File: config.mk
export PLATFORM = asap7
export DESIGN_NAME = usbdev_aon_resume_tx
export DESIGN_NICKNAME = d
export VERILOG_FILES = /design/src/rtl/usbdev_aon_resume_tx.sv
export SDC_FILE = /design/constraint.sdc
export NUM_CORES = 1
export LEC_CHECK = 0
export BUFFER_PORTS_ARGS = -buffer_cell BUFx4_ASAP7_75t_R
export CAP_MARGIN = 25
export CORE_AREA = 0.5 0.5 7.9 8.1
export CORNER = BC
export DETAILED_ROUTE_END_ITERATION = 16
export DIE_AREA = 0 0 8.4 8.6
export SLEW_MARGIN = 20
export SYNTH_ARGS = -nofsm -noshare
export SYNTH_HDL_FRONTEND = slang
export SYNTH_SLANG_ARGS = --single-unit
File: constraint.sdc
# times in ps, capacitances in fF
create_clock -name clk_aon_i -period 280 [get_ports clk_aon_i]
set_clock_uncertainty 10 [all_clocks]
set_input_delay 42 -clock clk_aon_i [delete_from_list [all_inputs] [get_ports clk_aon_i]]
set_output_delay 42 -clock clk_aon_i [all_outputs]
set_load 2 [all_outputs]
File: src/rtl/usbdev_aon_resume_tx.sv
// Always-on remote-wakeup transmitter: once the bus has been idle (J) long enough, drives resume K on D+/D-.
// Single registered FSM; pad outputs and status pulses change only on clock edges.
module usbdev_aon_resume_tx #(
  parameter int unsigned IdleCycles   = 400,
  parameter int unsigned ResumeCycles = 400,
  parameter int unsigned CntW         = 16
) (
  input  logic clk_aon_i,
  input  logic rst_aon_i,
  input  logic usb_dp_i,
  input  logic usb_dn_i,
  input  logic usb_sense_i,
  input  logic pinflip_aon_i,
  input  logic wake_detect_active_aon_i,
  input  logic remote_wake_req_aon_i,
  output logic usb_oe_o,
  output logic usb_dp_o,
  output logic usb_dn_o,
  output logic resume_active_o,
  output logic resume_done_o,
  output logic resume_abort_o
);

  typedef enum logic [1:0] {
    IDLE,
    WAIT_IDLE,
    DRIVE_K
  } state_e;

  localparam logic [CntW-1:0] IdleLast   = CntW'(IdleCycles - 1);
  localparam logic [CntW-1:0] ResumeLast = CntW'(ResumeCycles - 1);
  localparam logic [CntW-1:0] CntMax     = {CntW{1'b1}};

  state_e          state;
  logic [CntW-1:0] cnt;
  logic [CntW-1:0] cnt_inc;
  logic            armed;
  logic [1:0]      dp_sync;
  logic [1:0]      dn_sync;
  logic            line_j;
  logic            k_dp;

  // Pins are asynchronous to the AON clock; no reset needed on the synchronizer.
  always_ff @(posedge clk_aon_i) begin
    dp_sync <= {dp_sync[0], usb_dp_i};
    dn_sync <= {dn_sync[0], usb_dn_i};
  end

  assign line_j  = pinflip_aon_i ? (!dp_sync[1] && dn_sync[1]) : (dp_sync[1] && !dn_sync[1]);
  assign k_dp    = pinflip_aon_i;
  assign cnt_inc = (cnt == CntMax) ? cnt : cnt + 1'b1;

  always_ff @(posedge clk_aon_i) begin
    if (rst_aon_i) begin
      state           <= IDLE;
      cnt             <= '0;
      armed           <= 1'b1;
      usb_oe_o        <= 1'b0;
      usb_dp_o        <= 1'b0;
      usb_dn_o        <= 1'b0;
      resume_active_o <= 1'b0;
      resume_done_o   <= 1'b0;
      resume_abort_o  <= 1'b0;
    end else begin
      resume_done_o  <= 1'b0;
      resume_abort_o <= 1'b0;
      if (!remote_wake_req_aon_i) armed <= 1'b1;
      case (state)
        IDLE: begin
          usb_oe_o <= 1'b0;
          usb_dp_o <= 1'b0;
          usb_dn_o <= 1'b0;
          if (remote_wake_req_aon_i && armed && wake_detect_active_aon_i && usb_sense_i) begin
            state           <= WAIT_IDLE;
            cnt             <= '0;
            resume_active_o <= 1'b1;
          end
        end
        WAIT_IDLE: begin
          if (!remote_wake_req_aon_i) begin
            state           <= IDLE;
            resume_active_o <= 1'b0;
          end else if (!usb_sense_i || !wake_detect_active_aon_i || !line_j) begin
            state           <= IDLE;
            resume_active_o <= 1'b0;
            resume_abort_o  <= 1'b1;
            armed           <= 1'b0;
          end else if (cnt == IdleLast) begin
            state    <= DRIVE_K;
            cnt      <= '0;
            usb_oe_o <= 1'b1;
            usb_dp_o <= k_dp;
            usb_dn_o <= !k_dp;
          end else begin
            cnt <= cnt_inc;
          end
        end
        DRIVE_K: begin
          // Only VBUS loss may cut K short; everything else waits for the full duration.
          if (!usb_sense_i || cnt == ResumeLast) begin
            state           <= IDLE;
            resume_active_o <= 1'b0;
            usb_oe_o        <= 1'b0;
            usb_dp_o        <= 1'b0;
            usb_dn_o        <= 1'b0;
            armed           <= 1'b0;
            resume_abort_o  <= !usb_sense_i;
            resume_done_o   <= usb_sense_i;
          end else begin
            cnt <= cnt_inc;
          end
        end
        default: begin
          state           <= IDLE;
          resume_active_o <= 1'b0;
          usb_oe_o        <= 1'b0;
        end
      endcase
    end
  end

endmodule

Yosys cells after proc, flatten, opt, wreduce, memory -nomap -nowiden
Cells that the tools add are included.

word-level totals
  output and inout port bits = 6
  word-level logic and storage cells = 88
  input port bits = 8
  register bits after elaboration = 29

cells by class
  mux-type cells = 40
  reduce and logical (&&, ||, !) cells = 22
  eq/ne operators = 12
  bitwise operators = 2
  $add $sub $neg = 1

operator list
  operator                                                                 number
  16-bit 2-to-1 mux                                                        6
  16-bit case mux with 3 select lines                                      1
  1-bit 2-to-1 mux                                                         21
  16-bit by 1-bit adder with 16-bit output (second input constant)         1
  16-bit equality test (second input constant)                             1
  16-bit by 9-bit equality test with 1-bit output (second input constant)  1
  2-bit != test (second input constant)                                    6
  2-bit 2-to-1 mux                                                         5
  5-bit AND reduction                                                      2
  1-bit case mux with 3 select lines                                       3
  1-bit logical NOT                                                        6
  1-bit case mux with 2 select lines                                       3
  2-bit case mux with 3 select lines                                       1
  3-bit AND reduction                                                      2
  1-bit logical AND                                                        5
  4-bit != test (second input constant)                                    1
  4-bit AND reduction                                                      1
  1-bit logical OR                                                         3
  3-bit != test (second input constant)                                    1
  3-bit nonzero test                                                       1
  3-bit OR reduction                                                       1
  2-bit by 1-bit equality test with 1-bit output (second input constant)   1
  2-bit equality test (second input constant)                              1
  2-bit logical NOT                                                        1
  1-bit inverter                                                           2

Depth between registers and ports, before layout
Gate-level depths: netlist (run 1).

  depth after elaboration = 8
  gate-level depth with buffers = 8
  depth with buffers taken out = 6

Worst setup path after synthesis (run 1)
Ideal clock, no wire load.

  path kind = register -> register
  from = register cnt[5]
  to = register cnt[5]
  stages on the path, launching flop included = 8
  buffers on the path = 1
  data arrival time = 201.2 ps
  library setup time = 15.3 ps
  data required time = 254.7 ps
  clock period less this slack = 226.5 ps
  setup slack = 53.5 ps
  cell sequence = DFFHQNx1 -> AND4x1 -> AND5x2 -> AO31x2 -> AO221x2 -> BUFx6f -> AO21x1 -> AO32x2

on the way
  cells in the longest elaborated chain, start to end = 6
  elaborated cells on any way between the ends = 12
  those cells by class = 1 x add/sub; 3 x eq/ne; 6 x mux; 2 x reduce/logical

RTL lines
  item                                                                                     line  RTL
  start, declared                                                                          35    logic [CntW-1:0] cnt;
  start signal, assigned                                                                   95    cnt <= cnt_inc;
  start signal, assigned                                                                   110   cnt <= cnt_inc;
  16-bit by 1-bit adder with 16-bit output / 16-bit equality test (equally long branches)  51    assign cnt_inc = (cnt == CntMax) ? cnt : cnt + 1'b1;
  16-bit 2-to-1 mux                                                                        51
  16-bit 2-to-1 mux                                                                        88    end else if (cnt == IdleLast) begin
  16-bit 2-to-1 mux                                                                        83    end else if (!usb_sense_i || !wake_detect_active_aon_i || !line_j) begin
  16-bit 2-to-1 mux                                                                        80    if (!remote_wake_req_aon_i) begin
  16-bit case mux with 3 select lines                                                      68    case (state)

Parallel ways exist; a longest one is shown, timed or not. The select of a mux whose other input is x is not followed.
A chain may end at the register's enable or synchronous reset.

Worst setup path after layout (run 1)
Ends and elaborated chain as after synthesis.

==> summary.md, run 1 <==
| Metric | Value |
|---|---|
| Most numerous cell in the Yosys netlist | INVx1 |
| Startpoint types | register |
| CTS tree | built |
| IO Count | 14 |
| DR WL M3 | 200 um |
| IO buf count | 13 |
| Reg2Reg Depth | 6 |
| Buf/Inv on CP | 0 |
| Slew HR | 78.5% |
| Pin count of the biggest net entering global routing | 14 |
| Clock root cell | BUFx2 |
| CP cell instances | AND4x1, AND5x2, AO31x2, AO221x2, AO21x1, AO32x2 |
| DP Area | ~26 sq um |
| DRT M2 WL | 177 um |
| Core footprint | 55.5 sq um |
| Syn Std Cell Area | around 23 sq um |
| Max cap viols | 0 |
| Yosys top cell by area | DFFHQNx1 |
| Vias | around 1800 |
| R2R setup slack | 47 ps |
| WL M4 | between 40 and 50 um |
| Post-route setup TNS | 0 ps |
| Cell row count | 28 |
| Gr ovfl total | 0 |
| DRT Wirelength | 430 um |
| WL/cell | 1.67 um |
| Synth async-reset ratio | 0% |
| Combinational fraction of design power | 10.5% |
| Drt pass-1 iters | 4 |
| Avg Cell Area, Syn | 0.127 sq um |
| RSZ-0062 raised after global routing | false |
| Final setup vio count | 0 |
| Worst setup EP type | register |
| Synth Warn # | 1 |
| Setup crit start | cnt[5] |
| Most used DFF post-synth | DFFHQNx1 |
| DIE AREA | a little over 70 sq um |
| CTS Buffer Depth | 2 |
| CTS Buf Count | 5 |
| Yosys reg bits | 29 |
| Fin area | 26.6 sq um |
| Worst-margin pin slew | 68.8 ps |
| # DRC | 0 |
| Number of DRC markers in iteration 0 | 38 |
| Initial Util | between 40% and 50% |
| Leakage power | 15.4 nW |
| Mapped Cells | approximately 180 |
| Crit Path Class | register to register |
| Clock sinks | 29 |
| Share of power burned in registers | 54.8% |
| Chip height | around 8.6 um |
| Peak supply drop | 0.00266 V |
| Antenna Nets Post-Route | 0 |
| Clk pwr share | 34.7% |
| Worst EP required | 301 ps |
| Synth Net Count | 192 |
| Final Hold Vio Count | 0 |
| DR vias/cell | roughly 6.9 |
| Power Dens Cells | 10900 nW/um^2 |
| NetSw | just over 0.07 mW |
| Layout Area Growth over Synthesis | 14.3% |
| Hold path depth | 2 |
| FF-to-FF End | cnt[5] |
| Crit-path max cell delay | 53 ps |
| Netlist cell types | 37 |
| Cell internal pwr | 0.218 mW |
| Status | complete, no violations |
| Sw Ratio | between 20% and 30% |
| Post_cts resized | 0 |
| Worst path top cell family by delay | compound AO/OA/AOI/OAI gates |
| Fmax | approximately 4.3 GHz |
| Clk pin slew, worst setup/hold paths | 20 ps |
| Critical R2R Launch | cnt[5] |
| Share of post-route cells with drive strength above 1 | 24.9% |
| Crit share post-route | 83.3% |
| Hold Startpoint | pinflip_aon_i |
| WP data arrival | roughly 250 ps |
| Die Width | ~8.4 um |
| Critical-path top delay cell | DFFHQNx1 |
| GPL Wtd Cong | about 0.56 |
| Htree depth | 2 |
| Top cells by count, synth | INVx1 (30), DFFHQNx1 (29), AO21x1 (20) |
| Final critical-path required period | 233 ps |
| Skew-Pair Late Insertion Delay | 36 ps |
| Vias in the first global route | 1552 |
| Yosys top cell area share | 36.3% |
| Share of the yosys chip area belonging to registers | 36.3% |
| Worst Path Max Fanout | 12 |
| First-pass GRT wire length | 699 um |
| Total global routing track utilization | 7.71% |
| Pins Over Slew Limit | 0 |
| Post-DP HPWL | 317 um |
| Top post-synthesis cells by area | DFFHQNx1 (36%), AO21x1 (7.5%), INVx1 (5.6%) |
| Worst hold path endpoint | usb_dn_o |
| Antenna Cells | 0 |
| HP Class | input port to register |
| Final net count | 210 |
## cells by family (layout without fill, tap and decap cells)
logic type	count (synthesis)	count (layout)	share of synthesized area (%)
AOI/OAI and AO/OA	59	59	29.8
DFF	29	29	36.3
xor gates and xnor gates	1	1	0.689
and+or+nand+nor	59	59	25.2
buffers and inverters	36	53	7.95
## power groups by stage
stage / clock network, mW / registers, mW / logic [mW]
global placement: 0 / 0.164 / 0.0297
CTS: 0.102 / 0.158 / 0.0304
finish: 0.100 / 0.158 / 0.0305
floorplan: 0 / 0.164 / 0.0241
global route: 0.106 / 0.158 / 0.0317
detailed placement: 0 / 0.164 / 0.0298
## layer usage
layer	vias to the layer above	GRT usage [%]
M6	0	0
M7	-	0
M5	2	2.34
M1	701	-
M3	123	13.5
M2	927	19.5
M4	14	2.49
## stage by stage
stage | std cells | worst slack, ps | hold slack [ps] | utilization, % | power (mW)
detailed placement | 249 | 44.9 | 18.6 | 46.6 | 0.194
finish | 257 | 46.9 | 7.11 | 47.9 | 0.289
global route | 257 | 42.1 | 3.91 | 47.9 | 0.296
floorplan | 184 | 53.5 | 18.2 | - | 0.188
global placement | 249 | 47.0 | 18.4 | 46.6 | 0.194
CTS | 257 | 49.6 | 5.59 | 47.9 | 0.291
## final cells by class
class | count | area, sq um
repair buffers | 16 | 1.56
inverters | 31 | 1.39
well taps | 56 | 1.63
clock buffers | 6 | 0.598
fillers | 299 | 28.9
multi-input cells | 119 | 13.0
flip-flops and latches | 29 | 8.46
## worst max path at each step
stage / endpoint / slack (ps) / cells past startpoint
after CTS: cnt[13] / 50 / 6
final: cnt[5] / 47 / 6
after detailed placement: cnt[7] / 45 / 6
after global placement: cnt[7] / 47 / 6
after floorplan: cnt[5] / 53 / 7
after global routing: cnt[5] / 42 / 6
## layout by cell type, fill, tap and decap left out, drive strengths merged, types with 4 or more instances in the layout
master	Yosys	final
OA211	7	7
OR4	8	8
AND4	6	6
AO21	21	21
NOR2	9	9
DFFHQN	29	29
INV	31	31
AO32	5	5
AOI21	6	6
AND2	5	5
OA21	4	4
OR3	7	7
AND3	9	9
NAND2	7	7
BUF	5	22
## sequential cells by signal, summed over array words and instances (netlist names)
register and flops:
dp_sync 2, armed 1, resume_abort_o 1, resume_active_o 1, resume_done_o 1, cnt 16
usb_dp_o 1, usb_dn_o 1, dn_sync 2, usb_oe_o 1, state 2
## what timing repair did
item                                    CTS  global route
endpoints found under the setup margin    0             0
hold buffers                              2             0
endpoints found under the hold margin     2             0
setup buffers                             0             0
Note: power is estimated with default switching activity, not from simulation.
==> run 2, diff against run 1 <==
clock period = 200 ps   (was 280 ps; I/O delays follow)
==> run 2 against run 1 <==
  * The flow now finishes with violations (setup timing)
  * Via count grew 16%
  * Final cell count rose by 21%
  * Sequential share of layout area down 4.9 points
  * Sequential power increased by 40%
  * Worst setup slack lost 56 ps
  * Utilization up 8.7 points
  * Sequential cell count did not move
  * Global-route usage increased by 1.9 points
==> summary.md, run 2 (synthesis results as in run 1) <==
| Metric | Value |
|---|---|
| Clk pwr share | 31.0% (-3.7 points) |
| IO Count | 14 (unchanged) |
| Worst Path Max Fanout | 4 (-8) |
| CTS tree | built |
| # DRC | 0 (unchanged) |
| CTS Buffer Depth | 2 (unchanged) |
| Drt pass-1 iters | 4 (unchanged) |
| Pins Over Slew Limit | 0 (unchanged) |
| Clock sinks | 29 (unchanged) |
| Most flop-heavy register | cnt |
| Final setup margin | -9.17 ps (-56.0 ps) |
| Antenna Nets Post-Route | 0 (unchanged) |
| Power Dens Cells | 13000 nW/um^2 (+19%) |
| Clock root cell | BUFx2 |
| NetSw | 0.104 mW (+47%) |
| Die Width | 8.40 um (unchanged) |
| Max reg flops | 16 (unchanged) |
| Sw Ratio | 25.7% (+1.1 points) |
| Fin area | 31.4 sq um (+18%) |
| Max cap viols | 0 (unchanged) |
| Failing checks | setup timing |
| GPL Wtd Cong | 0.576 (+2.3%) |
| Total power | 0.407 mW (+41%) |
| DIE AREA | 72.2 sq um (unchanged) |
| Total global routing track utilization | 9.58% (+1.9 points) |
| Chip height | 8.60 um (unchanged) |
| Leakage power | 21.7 nW (+41%) |
| Worst setup EP type | register |
| Share of post-route cells with drive strength above 1 | 42.2% (+17 points) |
| Gr ovfl total | 0 (unchanged) |
| Antenna Cells | 0 (unchanged) |
| Number of DRC markers in iteration 0 | 47 (+24%) |
| DR WL M3 | 288 um (+44%) |
| Crit Path Class | register to register |
| First-pass GRT wire length | 867 um (+24%) |
| Initial Util | 41.9% (unchanged) |
| WL/cell | 1.67 um (-0.39%) |
| Startpoint types | register |
| RSZ-0062 raised after global routing | true |
| Status | finished with violations |
| Slew HR | 87.3% (+8.8 points) |
| DP Area | 29.4 sq um (+14%) |
| Final net count | 264 (+26%) |
| Worst EP required | 216 ps (-84 ps) |
| Most common cell after layout, fill and taps aside | BUFx3 |
| WL M4 | 35 um (-17%) |
| Vias | 2050 (+16%) |
| Share of power burned in registers | 54.3% (-0.5 points) |
| DR vias/cell | 6.57 (-4.4%) |
| Combinational fraction of design power | 14.7% (+4.2 points) |
| Core footprint | 55.5 sq um (unchanged) |
| Peak supply drop | 0.00240 V (-9.7%) |
| Layout Area Growth over Synthesis | 35.0% |
| Worst-margin pin slew | 40.7 ps (-28.1 ps) |
| Vias in the first global route | 1991 (+28%) |
| Cell row count | 28 (unchanged) |
| Pin count of the biggest net entering global routing | 14 (unchanged) |
| Post-route setup TNS | -60.8 ps (-60.8 ps) |
| Cell internal pwr | 0.303 mW (+39%) |
| DRT M2 WL | 182 um (+2.8%) |
| Htree depth | 2 (unchanged) |
| DRT Wirelength | 520 um (+21%) |
| Hold WS | 2.70 ps (-4.41 ps) |
| WP data arrival | 225 ps (-28 ps) |
| Final critical-path required period | 209 ps (-24.0 ps) |
| Crit share post-route | 105% (+21 points) |
| Clk pin slew, worst setup/hold paths | 21 ps (about the same) |
| Fmax | 4.78 GHz (+11%) |
| Final Hold Vio Count | 0 (unchanged) |
| Skew-Pair Late Insertion Delay | 37 ps (about the same) |
| Commonest non-fill, non-tap cells in the layout | BUFx3 (52), INVx1 (30), DFFHQNx1 (29) |
| IO buf count | 13 (unchanged) |
| Post-DP HPWL | 385 um (+21%) |
| HP Class | input port to register |
| Final setup vio count | 12 (+12) |
| CTS Buf Count | 5 (unchanged) |
## run 2: cell types whose count changed in the layout (fill, tap and decap cells not counted), sizes merged
cell | before | now
BUF | 22 | 76
AO221 | 3 | 4
## run 2: power groups by stage
| stage | Clock (mW) | Combinational (mW) | Sequential [mW] |
|---|---|---|---|
| after detailed placement | 0 | 0.0526 | 0.230 |
| after floorplan | 0 | 0.0337 | 0.229 |
| final | 0.126 | 0.0598 | 0.221 |
| after global placement | 0 | 0.0521 | 0.230 |
| after global routing | 0.134 | 0.0621 | 0.221 |
| after CTS | 0.126 | 0.0586 | 0.221 |
## run 2: critical path, stage by stage, from the launching register on
cell      delay [ps]
DFFHQNx1          44
AND4x1            26
AND5x2            28
AO31x2            21
AOI221x1          23
BUFx3             22
BUFx3             13
AOI221x1          11
## run 2: layout make-up
| cell class | instances | area [sq um] |
|---|---|---|
| clock buffer | 7 | 0.554 |
| multi-input combinational | 120 | 13.2 |
| inverter | 31 | 1.39 |
| sequential | 29 | 8.46 |
| fill | 313 | 24.1 |
| tap | 56 | 1.63 |
| timing repair buffer | 69 | 6.17 |
## run 2: final timing paths
| kind | start | end | slack (ps) | depth (start not counted) |
|---|---|---|---|---|
| worst min-delay path | rst_aon_i | cnt[13] | 3 | 2 |
| worst max-delay path | cnt[10] | cnt[9] | -9 | 7 |
| worst max register to register | cnt[10] | cnt[9] | -9 | 7 |
| worst min register to register | dn_sync[0] | dn_sync[1] | 20 | 1 |
## run 2: routing by layer
| metal | part of all wire (%) | global-route usage [%] | vias up |
|---|---|---|---|
| M6 | 0 | 0 | 0 |
| M4 | 6.7 | 2.61 | 19 |
| M1 | - | - | 814 |
| M3 | 55 | 21.6 | 110 |
| M2 | 35 | 19.2 | 1107 |
| M5 | 2.5 | 2.40 | 0 |
| M7 | 0 | 0 | - |
## run 2: stage by stage
step	std cells	util, %	setup WS (ps)
after floorplan	184	-	-19.9
after global placement	289	52.9	-10.7
after detailed placement	289	52.9	-13.4
after CTS	309	56.0	-9.80
after global routing	312	56.6	-14.1
final	312	56.6	-9.17
## run 2: timing repair
item                                    CTS  global route
hold endpoints to repair                  2             0
gates cloned                              1             0
hold buffers                              4             0
gates resized for setup                   1             4
pin swaps                                12            13
setup buffers                             8             3
endpoints found under the setup margin   16            17
==> run 3, diff against run 2 <==
SETUP_SLACK_MARGIN = 50.0   (was unset)
==> run 3 against run 2 <==
  * Final area increased by 3.5%
  * Critical path depth unchanged
  * Wire length shrank 1.3%
  * Global-route usage is 0.22 points lower
  * Non-clock buffer count up 4
  * Worst setup slack gained 1.7 ps
  * Combinational power down 2%
  * Via count shrank 1.7%
  * The run still ends with setup timing unresolved
  * Sequential power about the same
==> summary.md, run 3 (synthesis results as in run 1) <==
| Metric | Value |
|---|---|
| HP Class | input port to register |
| Status | finished with violations |
| Max reg flops | 16 (unchanged) |
| Clock sinks | 29 (unchanged) |
| Fill cell count | 299 (-4.5%) |
| CTS Buf Count | 5 (unchanged) |
| Skew-Pair Late Insertion Delay | 38 ps (about the same) |
| Final Hold Vio Count | 0 (unchanged) |
| Cell row count | 28 (unchanged) |
| Failing checks | setup timing |
| WL/cell | 1.62 um (-2.9%) |
| Chip height | 8.60 um (unchanged) |
| Worst EP required | 216 ps (about the same) |
| Layout Area Growth over Synthesis | 39.7% |
| IO Count | 14 (unchanged) |
| Pin count of the biggest net entering global routing | 13 (-1) |
| Leakage power | 23.3 nW (+7.3%) |
| Die Width | 8.40 um (unchanged) |
| Max cap viols | 0 (unchanged) |
| Number of DRC markers in iteration 0 | 22 (-53%) |
| DIE AREA | 72.2 sq um (unchanged) |
| First-pass GRT wire length | 846 um (-2.4%) |
| CTS tree | built |
| Post-DP HPWL | 378 um (-1.9%) |
| Power Dens Cells | 13400 nW/um^2 (+3.8%) |
| # DRC | 0 (unchanged) |
| Antenna Cells | 0 (unchanged) |
| Final core occ | 58.6% (+2.0 points) |
| Gr ovfl total | 0 (unchanged) |
| Startpoint types | register |
| Crit Path Class | register to register |
| Fmax | 4.82 GHz (+0.82%) |
| Final setup margin | -7.46 ps (+1.70 ps) |
| Commonest non-fill, non-tap cells in the layout | BUFx3 (51), DFFHQNx1 (28), INVx1 (27) |
| Most common cell after layout, fill and taps aside | BUFx3 |
| M3 global-route usage | 21.3% (-0.30 points) |
| Total power | 0.437 mW (+7.4%) |
| Total global routing track utilization | 9.36% (-0.22 points) |
| DR vias/cell | 6.36 (-3.3%) |
| Vias in the first global route | 1975 (-0.80%) |
| Pins Over Slew Limit | 0 (unchanged) |
| Htree depth | 2 (unchanged) |
| IO buf count | 13 (unchanged) |
| Vias | 2015 (-1.7%) |
| Slew HR | 87.6% (+0.29 points) |
| RSZ-0062 raised after global routing | true |
| Post-route setup TNS | -36.5 ps (+24.3 ps) |
| Hold path depth | 3 (+1) |
| Global-route M4 utilization | 2.25% (-0.36 points) |
| Final setup vio count | 10 (-2) |
| CTS Buffer Depth | 2 (unchanged) |
| Most flop-heavy register | cnt |
| Worst setup EP type | register |
| WP data arrival | 224 ps (-2 ps) |
| Worst-margin pin slew | 39.7 ps (-0.932 ps) |
| GR Util M2 | 18.9% (-0.22 points) |
| GPL Wtd Cong | 0.546 (-5.2%) |
| Peak supply drop | 0.00273 V (+14%) |
| Global route hottest layer | M3 |
| Clock root cell | BUFx2 |
| Share of post-route cells with drive strength above 1 | 45.6% (+3.4 points) |
| Antenna Nets Post-Route | 0 (unchanged) |
| DRT Wirelength | 513 um (-1.3%) |
| Worst Path Max Fanout | 4 (unchanged) |
| Final critical-path required period | 207 ps (-1.70 ps) |
| Clk pin slew, worst setup/hold paths | 23 ps (+3 ps) |
| Core footprint | 55.5 sq um (unchanged) |
| Crit share post-route | 104% (-0.85 points) |
| Initial Util | 41.9% (unchanged) |
| Reg2Reg Depth | 7 (unchanged) |
| Final net count | 268 (+1.5%) |
| Drt pass-1 iters | 4 (unchanged) |
[run 3: final cells by class]
class,instances,area (sq um),area share (%)
clock inverters,2,0.146,0.448
multi-input cells,120,13.4,41.1
inverters,31,1.46,4.48
flip-flops and latches,29,8.47,26.0
repair buffers,73,6.84,21.0
clock buffers,6,0.598,1.84
well taps,56,1.63,5.02
[run 3: per-stage QoR]
stage | cells | setup WS [ps] | area, sq um | hold WS, ps
floorplan | 184 | -19.8 | 23.3 | 10.8
global placement | 291 | -9.42 | 29.5 | 19.3
detailed placement | 291 | -10.6 | 29.5 | 18.9
CTS | 312 | -7.22 | 31.6 | 3.07
global route | 317 | -11.5 | 32.5 | 2.35
finish | 317 | -7.46 | 32.5 | 4.04
[run 3: repair_timing]
item | in CTS | in global routing
endpoints found under the setup margin | 25 | 28
gates resized for setup | 7 | 12
pin swaps | 15 | 22
setup buffers | 8 | 5
endpoints found under the hold margin | 2 | 0
hold buffers | 4 | 0
gates cloned | 1 | 0
[run 3: where the power goes]
part	leakage [nW]	switching, mW	total (mW)	internal [mW]
clock network	0.544	0.0852	0.158	0.0726
logic	18.0	0.0285	0.0586	0.0301
registers	4.73	0.00183	0.221	0.219
total	23.3	0.116	0.437	0.322
[run 3: per-layer routing]
metal	vias to the layer above	routed length (um)
M7	-	0
M6	0	0
M5	0	13
M4	20	41
M3	116	278
M2	1057	180
M1	822	-
[run 3: path summary, 6_finish.rpt]
| kind | start | to | slack, ps |
|---|---|---|---|
| worst max-delay path | cnt[6] | cnt[10] | -7 |
| worst min-delay path | pinflip_aon_i | usb_dn_o | 4 |
| worst max register to register | cnt[6] | cnt[10] | -7 |
| worst min register to register | dn_sync[0] | dn_sync[1] | 19 |
[run 3: critical path: stages (launching register included)]
cell and delay, ps:
DFFHQNx1 42, AND4x1 25, AND5x2 27, AO31x2 21, AOI221x1 22, BUFx3 22
AO21x1 17, AOI21x1 9
